==> src/rtl/wresp_chan_slave.sv <==
// Write response queue: one {id, ok} entry per finished burst, returned in completion order on bvalid/bready.
// One cycle wr_done -> bvalid; push while full is dropped (sticky wresp_ovf) unless a pop frees the slot that cycle.
module wresp_chan_slave #(
  parameter int DEPTH = 4,
  parameter int PTR_W = 2
) (
  input  logic       clk,
  input  logic       rst_n,
  input  logic       wr_done,
  input  logic [3:0] wr_done_id,
  input  logic       wr_done_ok,
  output logic       bvalid,
  input  logic       bready,
  output logic [3:0] bid,
  output logic       bcomp,
  output logic       wresp_full,
  output logic       wresp_empty,
  output logic       wresp_ovf
);

  typedef struct packed {
    logic [3:0] id;
    logic       ok;
  } resp_t;

  localparam logic [PTR_W:0] CNT_FULL = (PTR_W+1)'(DEPTH);

  resp_t            mem_q [DEPTH];
  resp_t            mem_d [DEPTH];
  logic [PTR_W-1:0] wp_q, wp_d;
  logic [PTR_W-1:0] rp_q, rp_d;
  logic [PTR_W:0]   cnt_q, cnt_d;
  logic             ovf_q, ovf_d;

  logic pop;
  logic push;
  logic ovf_set;

  assign bvalid      = (cnt_q != '0);
  assign bid         = bvalid ? mem_q[rp_q].id : 4'd0;
  assign bcomp       = bvalid ? mem_q[rp_q].ok : 1'b0;
  assign wresp_full  = (cnt_q == CNT_FULL);
  assign wresp_empty = (cnt_q == '0);
  assign wresp_ovf   = ovf_q;

  // A pop in the same cycle frees the head slot, so a push into a full queue is still accepted.
  assign pop     = bvalid & bready;
  assign push    = wr_done & (~wresp_full | pop);
  assign ovf_set = wr_done & wresp_full & ~pop;

  always_comb begin
    mem_d = mem_q;
    wp_d  = wp_q;
    rp_d  = rp_q;
    cnt_d = cnt_q;
    ovf_d = ovf_q;
    if (push) begin
      mem_d[wp_q] = '{id: wr_done_id, ok: wr_done_ok};
      wp_d        = wp_q + PTR_W'(1);
    end
    if (pop) begin
      rp_d = rp_q + PTR_W'(1);
    end
    case ({push, pop})
      2'b10:   cnt_d = cnt_q + (PTR_W+1)'(1);
      2'b01:   cnt_d = cnt_q - (PTR_W+1)'(1);
      default: cnt_d = cnt_q;
    endcase
    if (ovf_set) begin
      ovf_d = 1'b1;
    end
  end

  always_ff @(posedge clk or negedge rst_n) begin
    if (!rst_n) begin
      for (int i = 0; i < DEPTH; i++) begin
        mem_q[i] <= '0;
      end
      wp_q  <= '0;
      rp_q  <= '0;
      cnt_q <= '0;
      ovf_q <= 1'b0;
    end else begin
      mem_q <= mem_d;
      wp_q  <= wp_d;
      rp_q  <= rp_d;
      cnt_q <= cnt_d;
      ovf_q <= ovf_d;
    end
  end

endmodule

==> config.mk <==
export PLATFORM = ihp-sg13g2
export DESIGN_NAME = wresp_chan_slave
export DESIGN_NICKNAME = d
export VERILOG_FILES = /design/src/rtl/wresp_chan_slave.sv
export SDC_FILE = /design/constraint.sdc
export NUM_CORES = 1
export LEC_CHECK = 0
export BUFFER_PORTS_ARGS = -buffer_cell sg13g2_buf_2
export CAP_MARGIN = 20
export CORE_UTILIZATION = 40
export DETAILED_ROUTE_END_ITERATION = 6
export PLACE_DENSITY = 0.59
export SLEW_MARGIN = 30
export SYNTH_ARGS = -nofsm -noshare
export SYNTH_HDL_FRONTEND = slang
export SYNTH_SLANG_ARGS = --single-unit
==> constraint.sdc <==
create_clock -name clk -period 0.95 [get_ports clk]
set_input_delay 0.095 -clock clk [delete_from_list [all_inputs] [get_ports clk]]
set_output_delay 0.095 -clock clk [all_outputs]
set_load 0.01 [all_outputs]
== Yosys cells after proc, flatten, opt, wreduce, memory -nomap -nowiden ==
Cells that the tools add are included.

* Register bits: 28
* Input bits: 9
* Output and inout bits: 9
* Logic and storage cells: 44

* Add/sub/neg operators: 4
* $lt $le $gt $ge: 3
* Equal/unequal tests: 3
* Mux-type cells: 9
* Bitwise logic cells: 9
* Reduce and logical (&&, ||, !) cells: 4

{| class="wikitable"
|+ Operators with widths
! kind !! number
|-
| $bwmux W20 || 1
|-
| $mux W5 || 3
|-
| $bmux W5 S2 || 1
|-
| $demux W5 S2 || 1
|-
| $ge A3 B3 Y1 const B || 2
|-
| $not A2 Y3 || 2
|-
| $pmux W3 S2 || 1
|-
| $add A2 B1 Y2 const B || 2
|-
| $and A1 B1 Y1 || 4
|-
| $mux W4 || 1
|-
| $add A3 B1 Y3 const B || 1
|-
| $eq A3 B3 Y1 const B || 1
|-
| $logic_not A3 Y1 || 1
|-
| $lt A3 B1 Y1 const B || 1
|-
| $reduce_bool A3 Y1 || 1
|-
| $sub A3 B1 Y3 const B || 1
|-
| $eq A2 B1 Y1 const B || 1
|-
| $eq A2 B2 Y1 const B || 1
|-
| $not A1 Y1 || 2
|-
| $reduce_bool A2 Y1 || 1
|-
| $logic_and A1 B1 Y1 || 1
|-
| $mux W1 || 1
|-
| $or A1 B1 Y1 || 1
|}

== Longest topological paths before layout ==
Gate-level depths: netlist of run 1.

* Depth in word-level cells: 6
* Gate-level depth with buffers: 5
* Depth with buffers taken out: 4

== Worst setup path after synthesis of run 1 ==
No wires, ideal clock.

* Kind: reg-to-reg
* Start: register cnt_q[0]
* End: register mem_q[5] (netlist name)
* Library setup time: 0.122 ns
* Arrival: 0.767 ns
* Required time: 0.828 ns
* Path slack: 0.061 ns
* Stages on the path, launching flop included: 6
* Buffers on the path: 1
* Clock period less this slack: 0.889 ns
* Path through: dfrbpq_1 nor2_2 nand2_2 and4_1 buf_4 mux2_1

* Cells in the longest elaborated chain, start to end: 4
* Elaborated cells between the ends (all ways): 6
* Classes of those cells: eq/ne (1); bitwise (4); reduce/logical (1)

{| class="wikitable"
|+ Ends and longest elaborated chain
! what !! line !! text
|-
| from (decl) || 32 || <nowiki>logic [PTR_W:0] cnt_q, cnt_d;</nowiki>
|-
| from (signal assigned) || 87 || <nowiki>cnt_q <= cnt_d;</nowiki>
|-
| $reduce_bool A3 Y1 / $eq A3 B3 Y1 (equally long branches) || 39, 42 ||
|-
| $and A1 B1 Y1 / $not A1 Y1 (equally long branches) || 47, 48 ||
|-
| $or A1 B1 Y1 (*) || 48 || <nowiki>assign push = wr_done & (~wresp_full | pop);</nowiki>
|-
| $and A1 B1 Y1 (*) || 48 ||
|-
| to (signal assigned) || 84 || <nowiki>mem_q <= mem_d;</nowiki>
|-
| to (decl) || 28 || <nowiki>resp_t mem_q [DEPTH];</nowiki>
|}

Mark *: on every way between the ends. The rest lies on a longest branch, timed or not.
A chain may end at the register's enable or synchronous reset.

== Worst setup path in the final report of run 1 ==
* Start: register rp_q[0]
* End: output port bid[3]

* Cells in the longest elaborated chain, start to end: 5

{| class="wikitable"
|+ Ends and longest elaborated chain
! what !! line !! text
|-
| from (decl) || 31 || <nowiki>logic [PTR_W-1:0] rp_q, rp_d;</nowiki>
|-
| from (signal assigned) || 86 || <nowiki>rp_q <= rp_d;</nowiki>
|-
| $not A2 Y3 (not written as such) || 40 || <nowiki>assign bid = bvalid ? mem_q[rp_q].id : 4'd0;</nowiki>
|-
| $bmux W5 S2 || 40 ||
|-
| $mux W5 (2 in a row) || - ||
|-
| $mux W4 || 40 ||
|-
| to (decl) || 14 || <nowiki>output logic [3:0] bid,</nowiki>
|}

Every way passes these cells. The select of a mux whose other input is x is not followed.

==> impl_summary.md, run 1 <==
Placement
The total instance count after detailed placement is 131. The final weighted congestion in routability-driven placement is around 0.47. The count of input and output buffers is 17. Summed over all nets, the half-perimeter wirelength after detailed placement is 2.87 mm.

OpenSTA, run right after detailed placement, puts the worst setup slack at about 0.021 ns.

Global route
The final global-route overflow total is 0. Entering global routing, the biggest net connects 9 pins. For this run, the total global-route usage over all layers was measured as 4.74%.

The number of antenna violations at the first check in global routing was 0. The via count of the first global-routing pass is 964. The first global-routing pass estimated 6.36 mm of wire.

Power
Of the total power, the share spent switching nets is approximately 23%. The clock network fraction of design power is 8.9%. The analysis attributes to cell leakage a power of 0.206 uW. Summed over all nets, the switching power comes to 1110 uW. Dividing total power by cell area gives a power density of 1690 nW/um2.

The overall power after layout is between 4000 and 5000 uW. The internal portion of the total power is 3780 uW. The worst supply voltage drop on vdd is 0.0103 V. The relative contribution of combinational cells to total power is 37.1%. The register share of total power is between 50 and 60%.

Floorplan
The die is 114 um tall. The well tap count is 0. The number of ports placed on the die boundary is 18.

The die area is 12900 um2. The area of the core region is 5910 um2. The die boundary width is 114 um. Once the floorplan was initialized, standard cells occupied between 40% and 50% of the core. The floorplan has 20 rows.

Timing
The count of endpoints failing hold in the final timing report came to 0. Setup repair after global routing could not meet its margin everywhere. Once routing completed, OpenROAD measured the worst setup slack at -0.0105 ns. The worst slew margin relative to its limit is 90.6%. Static timing analysis puts the maximum clock frequency at 1.04 GHz. The number of max-fanout violations in the final report came to 0. The share of the clock period used by the worst path after layout is 101%. The time the worst path needs with I/O delays and setup is approximately 0.96 ns. The count of endpoints failing setup in the final report is 3. For the final database, setup skew stands at 0.00606 ns. The total negative setup slack is -0.0219 ns. The actual slew at the worst max-slew pin is 0.235 ns. On the final layout, the worst hold slack is about 0.11 ns. The final count of pins violating max slew is 0.

Hold path
The kind of path behind the tightest hold check is primary input to flip-flop.

Layout
The post-layout instance count excluding filler cells is 143. The post-synthesis to final-layout area growth is 17.5%. The count of antenna diodes in the layout is 0. In the final layout, the share of cells above drive strength 1 is approximately 30%. In the final layout, flip-flops and latches occupy 1380 um2. The area occupied by multi-input gates is ~1000 um2. After the last flow step, the layout net total stands at 154. The number of fillers in the final layout is 339.

Clock tree
At the later pin of the worst-skew pair, clock insertion delay measures approximately 0.20 ns. CTS built an H-tree with a depth of 2. The CTS tree is done.

In this run, post-CTS hold repair placed 0 buffers. The total clock buffers created by CTS is 5. The tree is rooted in a buf_4. The clock drives 28 sinks. The longest clock path from root to sink contains 2 buffers. After clock tree synthesis, the clock-pin slew on the worst setup and hold paths is roughly 0.050 ns.

Worst setup path
The worst setup path is launched from a flip-flop. The worst setup path is captured at an output pin. The critical path data arrival time is a little under 0.9 ns. The critical path is of the flip-flop to output pin type.

The required time of the worst setup path is 0.85 ns. The peak fanout along the critical path is 6.

Synthesis
The basic-gate share of the synthesized area counting and, or, nand and nor cells is 12.3%. The share of the Yosys chip area taken by registers is 55.5%. Counting every instance in the synthesized netlist gives 107. Of the total synthesized cell area, the portion taken by XOR and XNOR cells is 2.94%. The net count after synthesis is 116. Of the post-synthesis cell area, the part taken by muxes is 22.4%. Dividing the synthesized area by the synthesized cell count gives 23.1 um2. After synthesis the cells add up to between 2000 and 2500 um2. The distinct cell type count of the synthesized netlist is 28.

The dominant register cell in the synthesized netlist is dfrbpq_1. The post-synthesis register bit count is 28. The synthesized netlist devotes 3.38% of its cell area to compound gates.

After synthesis, the largest family of logic cells by area is multiplexers. For this run, the number of Yosys warnings is 1.

Run status
The flow ran to the end, but the final reports show violations. The final reports fail on setup timing.

Drt
Detailed routing inserted a total of 873 vias. The top routing layer in use is Metal4. The iteration count of the initial detailed-routing pass is 4. In this run the remaining antenna-violating nets after routing total 0.

Dividing the detail-routed wire length by the instance count gives 27.7 um. Wire segments on Metal4 add up to approximately 78 um in the final route. The total wire length after detailed routing is 3.95 mm. The count of routing violations after the opening detailed-route iteration is 43. In the final routing, the length of wire on Metal2 measures 1.89 mm. The length of routed Metal3 wiring is ~2.0 mm. The via density per instance is 6.10. The final routed DRC violation total is 0.

Run
The number of max-cap violations is 0.
==> metrics by stage <==
stage / util (%) / area (um2)
floorplan: - / 2470
global placement: 45.3 / 2680
detailed placement: 45.3 / 2680
CTS: 48.1 / 2840
global route: 49.0 / 2900
finish: 49.0 / 2900
==> worst paths after layout <==
kind,start,endpoint,slack [ns],depth (start not counted)
min in group asynchronous,rst_n,mem_q[7],0.12,1
hold / removal,wr_done,wp_q[0],0.11,3
max in group asynchronous,rst_n,mem_q[3],0.52,2
setup reg to reg,cnt_q[1],cnt_q[1],0.05,6
setup / recovery,rp_q[0],bid[3],-0.01,4
hold reg to reg,wresp_ovf,wresp_ovf,0.29,1
==> flip-flops by register name, summed over array words and instances, names as in the netlist <==
name,count
wresp_ovf,1
cnt_q,3
wp_q,2
mem_q,20
rp_q,2
==> synth_stat cells, types with 2 or more instances <==
cell      instances  area, um2
xnor2_1           2       29.0
nand2_1           4       29.0
buf_2             3       27.2
nor2b_1           8       72.6
and4_1            2       29.0
inv_1             4       21.8
xor2_1            3       43.5
nor2b_2           2       25.4
o21ai_1           3       27.2
mux2_1           20        363
dfrbpq_1         28       1370
buf_4             2       29.0
mux4_1            5        191
a21oi_1           2       18.1
nor3_1            2       18.1
nor2_1            5       36.3
==> kinds of logic (layout without fill, tap and decap cells) <==
| group | Yosys count | in the layout |
|---|---|---|
| AO/OA/AOI/OAI | 8 | 8 |
| XOR/XNOR | 5 | 5 |
| buffers and inverters | 10 | 46 |
| flip-flops | 28 | 28 |
| multiplexers | 25 | 25 |
| AND/OR/NAND/NOR | 31 | 31 |
==> repair_timing <==
| item | CTS | global route |
|---|---|---|
| endpoints found under the setup margin | 9 | 24 |
| pin swaps | 1 | 2 |
| resized for setup | 8 | 7 |
| setup buffers | 2 | 5 |
==> power by group through the flow <==
stage	registers (uW)	logic, uW	clock network [uW]
floorplan	2580	1140	0
global placement	2630	1580	0
detailed placement	2640	1600	0
CTS	2630	1780	447
global route	2690	1990	495
finish	2640	1810	437
==> layer usage <==
metal   GRT usage [%]  vias to the layer above
Metal2           11.2                      383
Metal4              0                        0
Metal3           8.11                       16
Metal1              -                      474
Metal5              0                        -
==> critical path: stages, from the launching register on <==
cell and delay (ns):
dfrbpq_2 0.20, buf_8 0.09, mux4_1 0.22, nor2b_2 0.09
buf_2 0.08
==> placed cells by master, fill, tap and decap left out, types with 5 or more instances in the layout <==
cell type / instances
buf_1: 12
mux2_1: 20
nor2_1: 5
buf_4: 6
dfrbpq_1: 24
mux4_1: 5
buf_2: 18
buf_8: 6
nor2b_1: 6
==> area by class of cell <==
class | count | share of cell area [%]
multi-input combinational | 69 | 35.2
timing repair buffer | 37 | 14.0
inverter | 4 | 0.750
sequential | 28 | 47.5
clock buffer | 5 | 2.50
Power figures use the tool's default switching activity.
==> run 2: changes to the inputs <==
Settings changed: CORE_UTILIZATION 40 to 45, PLACE_DENSITY 0.59 to 0.65.
==> impl_summary.md, run 2 (synthesis results as in run 1) <==
Worst setup path
The required time of the worst setup path is 0.85 ns. Along the worst path, the maximum fanout reaches 7. The startpoint-to-endpoint class of the critical path is flip-flop to output pin. The element type at the critical path start is a flip-flop. The signal on the critical path passes through buf_8 > mux4_1 > nor2b_2 > buf_2.

The critical path data arrival time is 0.87 ns. The worst setup path is captured at an output pin. The largest incremental delay on the critical path is between 0.2 and 0.25 ns. Among all stages on the critical path, the largest delay is contributed by mux4_1.

Layout
The net count of the finished layout is 154. The post-route cell area is 2910 um2. The register with the most flip-flops in the layout has 20 of them.

The fraction of final layout cells sized beyond drive strength 1 is 32.2%. In the layout the commonest cells are 25 x dfrbpq_1, 20 x mux2_1, 20 x buf_2. The count of antenna diodes in the layout is 0. The register bank with the most flops is mem_q. In the final layout, the registers with the most flip-flops are mem_q: 20 flops, cnt_q: 3 flops. From synthesis to final layout, the design area changed by 18.0%. The number of fillers in the final layout is 272. The most common cell after layout, fill and taps aside is dfrbpq_1.

Placement
Summing all placed instances gives a cell area of about 2700 um2. The HPWL after detailed placement is 2.90 mm. The count of buffers added on input and output ports is 17. The final weighted congestion in routability-driven placement is 0.476.

Timing
Across all setup checks in the final design, the least slack found is -0.0111 ns. For the finished layout, the period the worst path requires is 0.961 ns. For the pin with the worst max-slew slack, the measured transition is 0.197 ns. Setup repair after global routing could not meet its margin everywhere. The share of the clock period used by the worst path after layout is 101%. After routing, the total negative slack on setup checks comes to -0.0192 ns. The count of endpoints failing setup in the final report is 4. Derived from the worst setup path, the maximum achievable clock frequency is 1.04 GHz. The number of max-fanout violations in the final report was 0. The final count of pins violating max slew came to 0.

The final setup skew is 0.00466 ns. The count of endpoints failing hold in the final timing report came to 0. The worst slew margin relative to its limit is between 90% and 100%.

Clock tree
After clock tree synthesis, the flow added hold-fix buffers numbering 0. The CTS root buffer is buf_4. The clock edge transition at the registers on the reported setup and hold paths is 0.05 ns. The total clock buffers created by CTS is 5. For this design, the sink count on the clock tree is 28. No sink is reached through more buffers than the 2 on the longest clock path. The worst-skew pair later-pin latency is approximately 0.19 ns. TritonCTS built the clock tree. The H-tree level count is 2.

Floorplan
The region available for standard cell placement spans 5270 um2. The die boundary width is 109 um. The row count is 19.

The number of ports placed on the die boundary is 18. Once the floorplan was initialized, standard cells occupied ~47% of the core. The well tap count is 0. In this run the vertical extent of the chip is about 110 um.

The die covers 11900 um2.

Run
Across the run, the number of max-cap violations was 0.

Drt
The first detailed-routing pass took 4 iterations. The via density per instance is 6.20. Once detail routing completed, the nets flagged for antenna violations numbered 0.

The final routed DRC violation total is 0. The mean routed wirelength per cell is between 20 and 30 um. For this block, the via count after detailed routing is 886. The detailed router finished its first iteration with 55 violations. The total wire length after detailed routing is roughly 4.0 mm.

Global route
The first global-routing pass estimated 6.57 mm of wire. The number of antenna violations at the first check in global routing was 0. Entering global routing, the biggest net connects 9 pins. Global routing finished with a remaining overflow of 0. The via count of the first global-routing pass was ~1000. The aggregate global-route resource usage is 4.94%.

Power
The power density over the cells is 1690 nW/um2. The worst supply voltage drop on vdd is 0.0137 V. In this run the static leakage power is between 0.15 and 0.2 uW.

Hold path
In this run the worst hold path is classified as primary input to flip-flop.

Run status
The run finished, with violations left. The checks that failed: setup timing.
run 2: cell count changes in the layout (fill, tap and decap cells not counted):
cell      delta
buf_4        +1
dfrbpq_1     +1
buf_1        -3
nor2b_1      -1
nor2b_2      +1
dfrbpq_2     -1
buf_2        +2
run 2: routing by layer:
metal / vias up / part of all wire (%) / wire, um / track usage (%)
Metal4: 0 / 1.5 / 60 / 0
Metal1: 474 / - / - / -
Metal3: 8 / 46 / 1850 / 8.17
Metal2: 404 / 53 / 2120 / 12.1
Metal5: - / 0 / 0 / 0
run 2: worst paths after layout:
check / from / end / slack [ns] / cells after the start
worst min-delay path: wr_done_id[2] / mem_q[3] / 0.11 / 2
worst max-delay path: rp_q[0] / bcomp / -0.01 / 4
min in group asynchronous: rst_n / mem_q[17] / 0.14 / 1
max in group asynchronous: rst_n / mem_q[4] / 0.54 / 2
worst max register to register: cnt_q[1] / cnt_q[1] / 0.03 / 6
worst min register to register: wresp_ovf / wresp_ovf / 0.29 / 1
run 2: layout make-up:
class,instances,area [um2],share of cell area (%)
flip-flops and latches,28,1380,47.3
multi-input cells,69,1030,35.2
repair buffers,37,417,14.3
clock buffers,5,72.6,2.49
inverters,4,21.8,0.747
run 2: timing repair:
action / 4_1_cts / 5_1_grt
setup endpoints to repair: 8 / 23
gates resized for setup: 12 / 4
pin swaps: 1 / 3
setup buffers: 4 / 4
run 2: metrics by stage:
step	power, uW	cells	hold slack [ns]	worst slack (ns)	util, %
after floorplan	3730	107	0.192	0.0611	-
after global placement	4200	130	0.274	0.0240	50.7
after detailed placement	4250	130	0.283	0.0151	50.7
after CTS	4880	139	0.108	-0.0263	54.3
after global routing	5180	143	0.106	-0.0647	55.2
final	4930	143	0.111	-0.0111	55.2
run 2: worst max-delay path, delay by kind of cell (launching register included):
| kind | cells | cell delay, ns |
|---|---|---|
| mux | 1 | 0.22 |
| flops | 1 | 0.20 |
| buf+inv | 2 | 0.17 |
| simple gates | 1 | 0.09 |
run 2: report_power, final:
part           switching (uW)  total (uW)  internal [uW]
sequential                231        2630           2400
clock                     238         433            195
combinational             663        1870           1210
==> run 3: changes to the inputs <==
==> constraint.sdc (replaced) <==
create_clock -name clk -period 0.95 [get_ports clk]
set_input_delay 0.1425 -clock clk [delete_from_list [all_inputs] [get_ports clk]]
set_output_delay 0.1425 -clock clk [all_outputs]
set_load 0.01 [all_outputs]
==> impl_summary.md, run 3 (synthesis results as in run 1) <==
Timing
The total negative setup slack is -0.305 ns. The count of endpoints failing hold in the final timing report is 0. The worst path uses 107% of the clock period. Measured against its own limit, the worst slew margin works out to 92.7%. Setup repair after global routing could not meet its margin everywhere. Static timing analysis puts the maximum clock frequency at 0.987 GHz. The time the worst path needs with I/O delays and setup is a little over 1 ns. For the pin with the worst max-slew slack, the measured transition is ~0.18 ns. On the final layout, the worst clock skew is 0.00491 ns.

The setup slack of the critical path after layout is -0.0627 ns. The count of endpoints failing setup in the final report is 8. The final count of pins violating max slew is 0. The number of max-fanout violations in the final report is 0.

Placement
The instance area after placement is 2700 um2. Buffers placed on the I/O ports in this run total 17. The final weighted congestion in routability-driven placement is 0.474.

The HPWL after detailed placement is 2.77 mm. The total instance count after detailed placement is roughly 130.

Floorplan
The die boundary width is 109 um. Once the floorplan was initialized, standard cells occupied between 40 and 50% of the core. The floorplan step defined a die boundary enclosing 11900 um2. The number of ports placed on the die boundary is 18. The row count is 19. The area of the core region is 5270 um2.

The chip height is about 110 um. The flow inserted 0 tap cells.

Clock tree
In this run, CTS created clock tree buffers numbering 5. The clock tree synthesis step divided the H-tree into 2 levels. The clock edge transition at the registers on the reported setup and hold paths is 0.05 ns. The hold-fix buffer count after cts is 0. For this design, the sink count on the clock tree is 28. TritonCTS built the clock tree.

For the worst-skew pair, the clock arrives at the later sink with an insertion delay of 0.20 ns. CTS placed an instance of buf_4 at the clock tree root. The maximum count of clock buffers along a single path is 2.

Power
Cell internal power was estimated by the tool at 3830 uW. The analysis attributes to net switching a power of 1140 uW. The cell leakage power is between 0.15 and 0.2 uW. The clock network burns 8.7% of the power. Net switching is 23.0% of the power. VDD sags by at most 0.00584 V. The power density over the cells is 1660 nW/um2. In this run, the combinational gates consume a little under 40% of the power. In this run, flip-flops and latches consume between 50% and 60% of the power.

Layout
The fraction of final layout cells sized beyond drive strength 1 is 37.6%. The number of fillers in the final layout is 279. Registers take 1380 um2.

For this run, the post-layout net count is 160. The post-synthesis to final-layout area growth is 21.1%. Once layout is complete, the utilization of the core stands at 56.7%. In the final layout, the registers with the most flip-flops are mem_q: 20 flops, cnt_q: 3 flops. The register bank with the most flops is mem_q.

The post-route cell area is approximately 3000 um2. The register with the most flip-flops in the layout has 20 of them. The finished layout holds 149 standard cells, fillers aside. The number of antenna diodes in the final layout is 0. In the layout the commonest cells are 24 x buf_2, 24 x dfrbpq_1, 20 x mux2_1. The area occupied by multi-input gates is 1040 um2.

Worst setup path
The startpoint-to-endpoint class of the critical path is flip-flop to output pin. In this run the worst path has a maximum fanout of 7. The worst setup path is captured at an output pin.

Setup slack on the worst reg-to-reg path comes out at 0 ns. STA classifies the critical path startpoint as a flip-flop. The required time of the worst setup path is 0.81 ns. Data on the critical path arrives at its endpoint at 0.87 ns.

Global route
The number of antenna violations at the first check in global routing is 0. The first global-routing pass estimated 5.92 mm of wire. The via count of the first global-routing pass is 932. The pin count of the biggest net entering global routing is 9. The final global-route overflow total is 0. The aggregate global-route resource usage is about 4.8%.

Drt
The final routed DRC violation total is 0. The total wire length after detailed routing is ~4.0 mm. The post-detailed-route count of antenna-violating nets is 0.

The count of routing violations after the opening detailed-route iteration is 49. The count of vias placed by the detailed router is 929. The mean routed wirelength per cell is roughly 27 um.

For this run, the detailed router's first-pass iteration total came to 4. Using the TritonRoute via totals, the vias-per-cell ratio works out to between 6 and 7.

Run
The number of max-cap violations is 0.

Run status
The final reports fail on setup timing. The flow ran to the end, but the final reports show violations.

Hold path
The min-delay analysis places its worst path in the category primary input to flip-flop.
## run 3: power groups by stage
stage,Combinational (uW),Clock (uW),Sequential (uW)
final,1910,435,2630
after global routing,2070,494,2670
after CTS,1800,442,2630
after detailed placement,1620,0,2630
after global placement,1610,0,2620
after floorplan,1140,0,2580
## run 3: final timing paths
path                                from   endpoint  cells after the start
min reg2reg                    wresp_ovf  wresp_ovf                      1
max in group asynchronous          rst_n  mem_q[14]                      2
min                        wr_done_id[2]  mem_q[18]                      2
min in group asynchronous          rst_n   mem_q[6]                      1
max                              rp_q[0]     bid[0]                      4
max reg2reg                     cnt_q[0]  mem_q[12]                      6
## run 3: repair_timing
action                     CTS  global route
resized for setup           16             9
setup endpoints to repair    7            26
setup buffers                6             8
pin swaps                    1             8
## run 3: routing by layer
layer   part of all wire [%]  wire (um)  GRT usage (%)
Metal2                    52       2080           12.0
Metal3                    46       1850           7.58
Metal4                   2.2         89              0
Metal5                     0          0              0
## run 3: metrics by stage
step / hold slack, ns / worst slack [ns] / power [uW]
floorplan: 0.240 / 0.0611 / 3730
global placement: 0.274 / -0.00559 / 4230
detailed placement: 0.277 / -0.00266 / 4250
CTS: 0.153 / -0.0866 / 4870
global route: 0.144 / -0.129 / 5230
finish: 0.153 / -0.0627 / 4980
## run 3: cell type report
type	instances	share of cell area (%)
clock buffer	5	2.43
multi-input combinational	69	34.6
timing repair buffer	43	16.0
sequential	28	46.1
inverter	4	0.850
## run 3: critical path, stage by stage, from the launching register on
cell and delay [ns]:
dfrbpq_2 0.19, buf_8 0.09, mux4_1 0.22, nor2b_2 0.09, buf_2 0.08
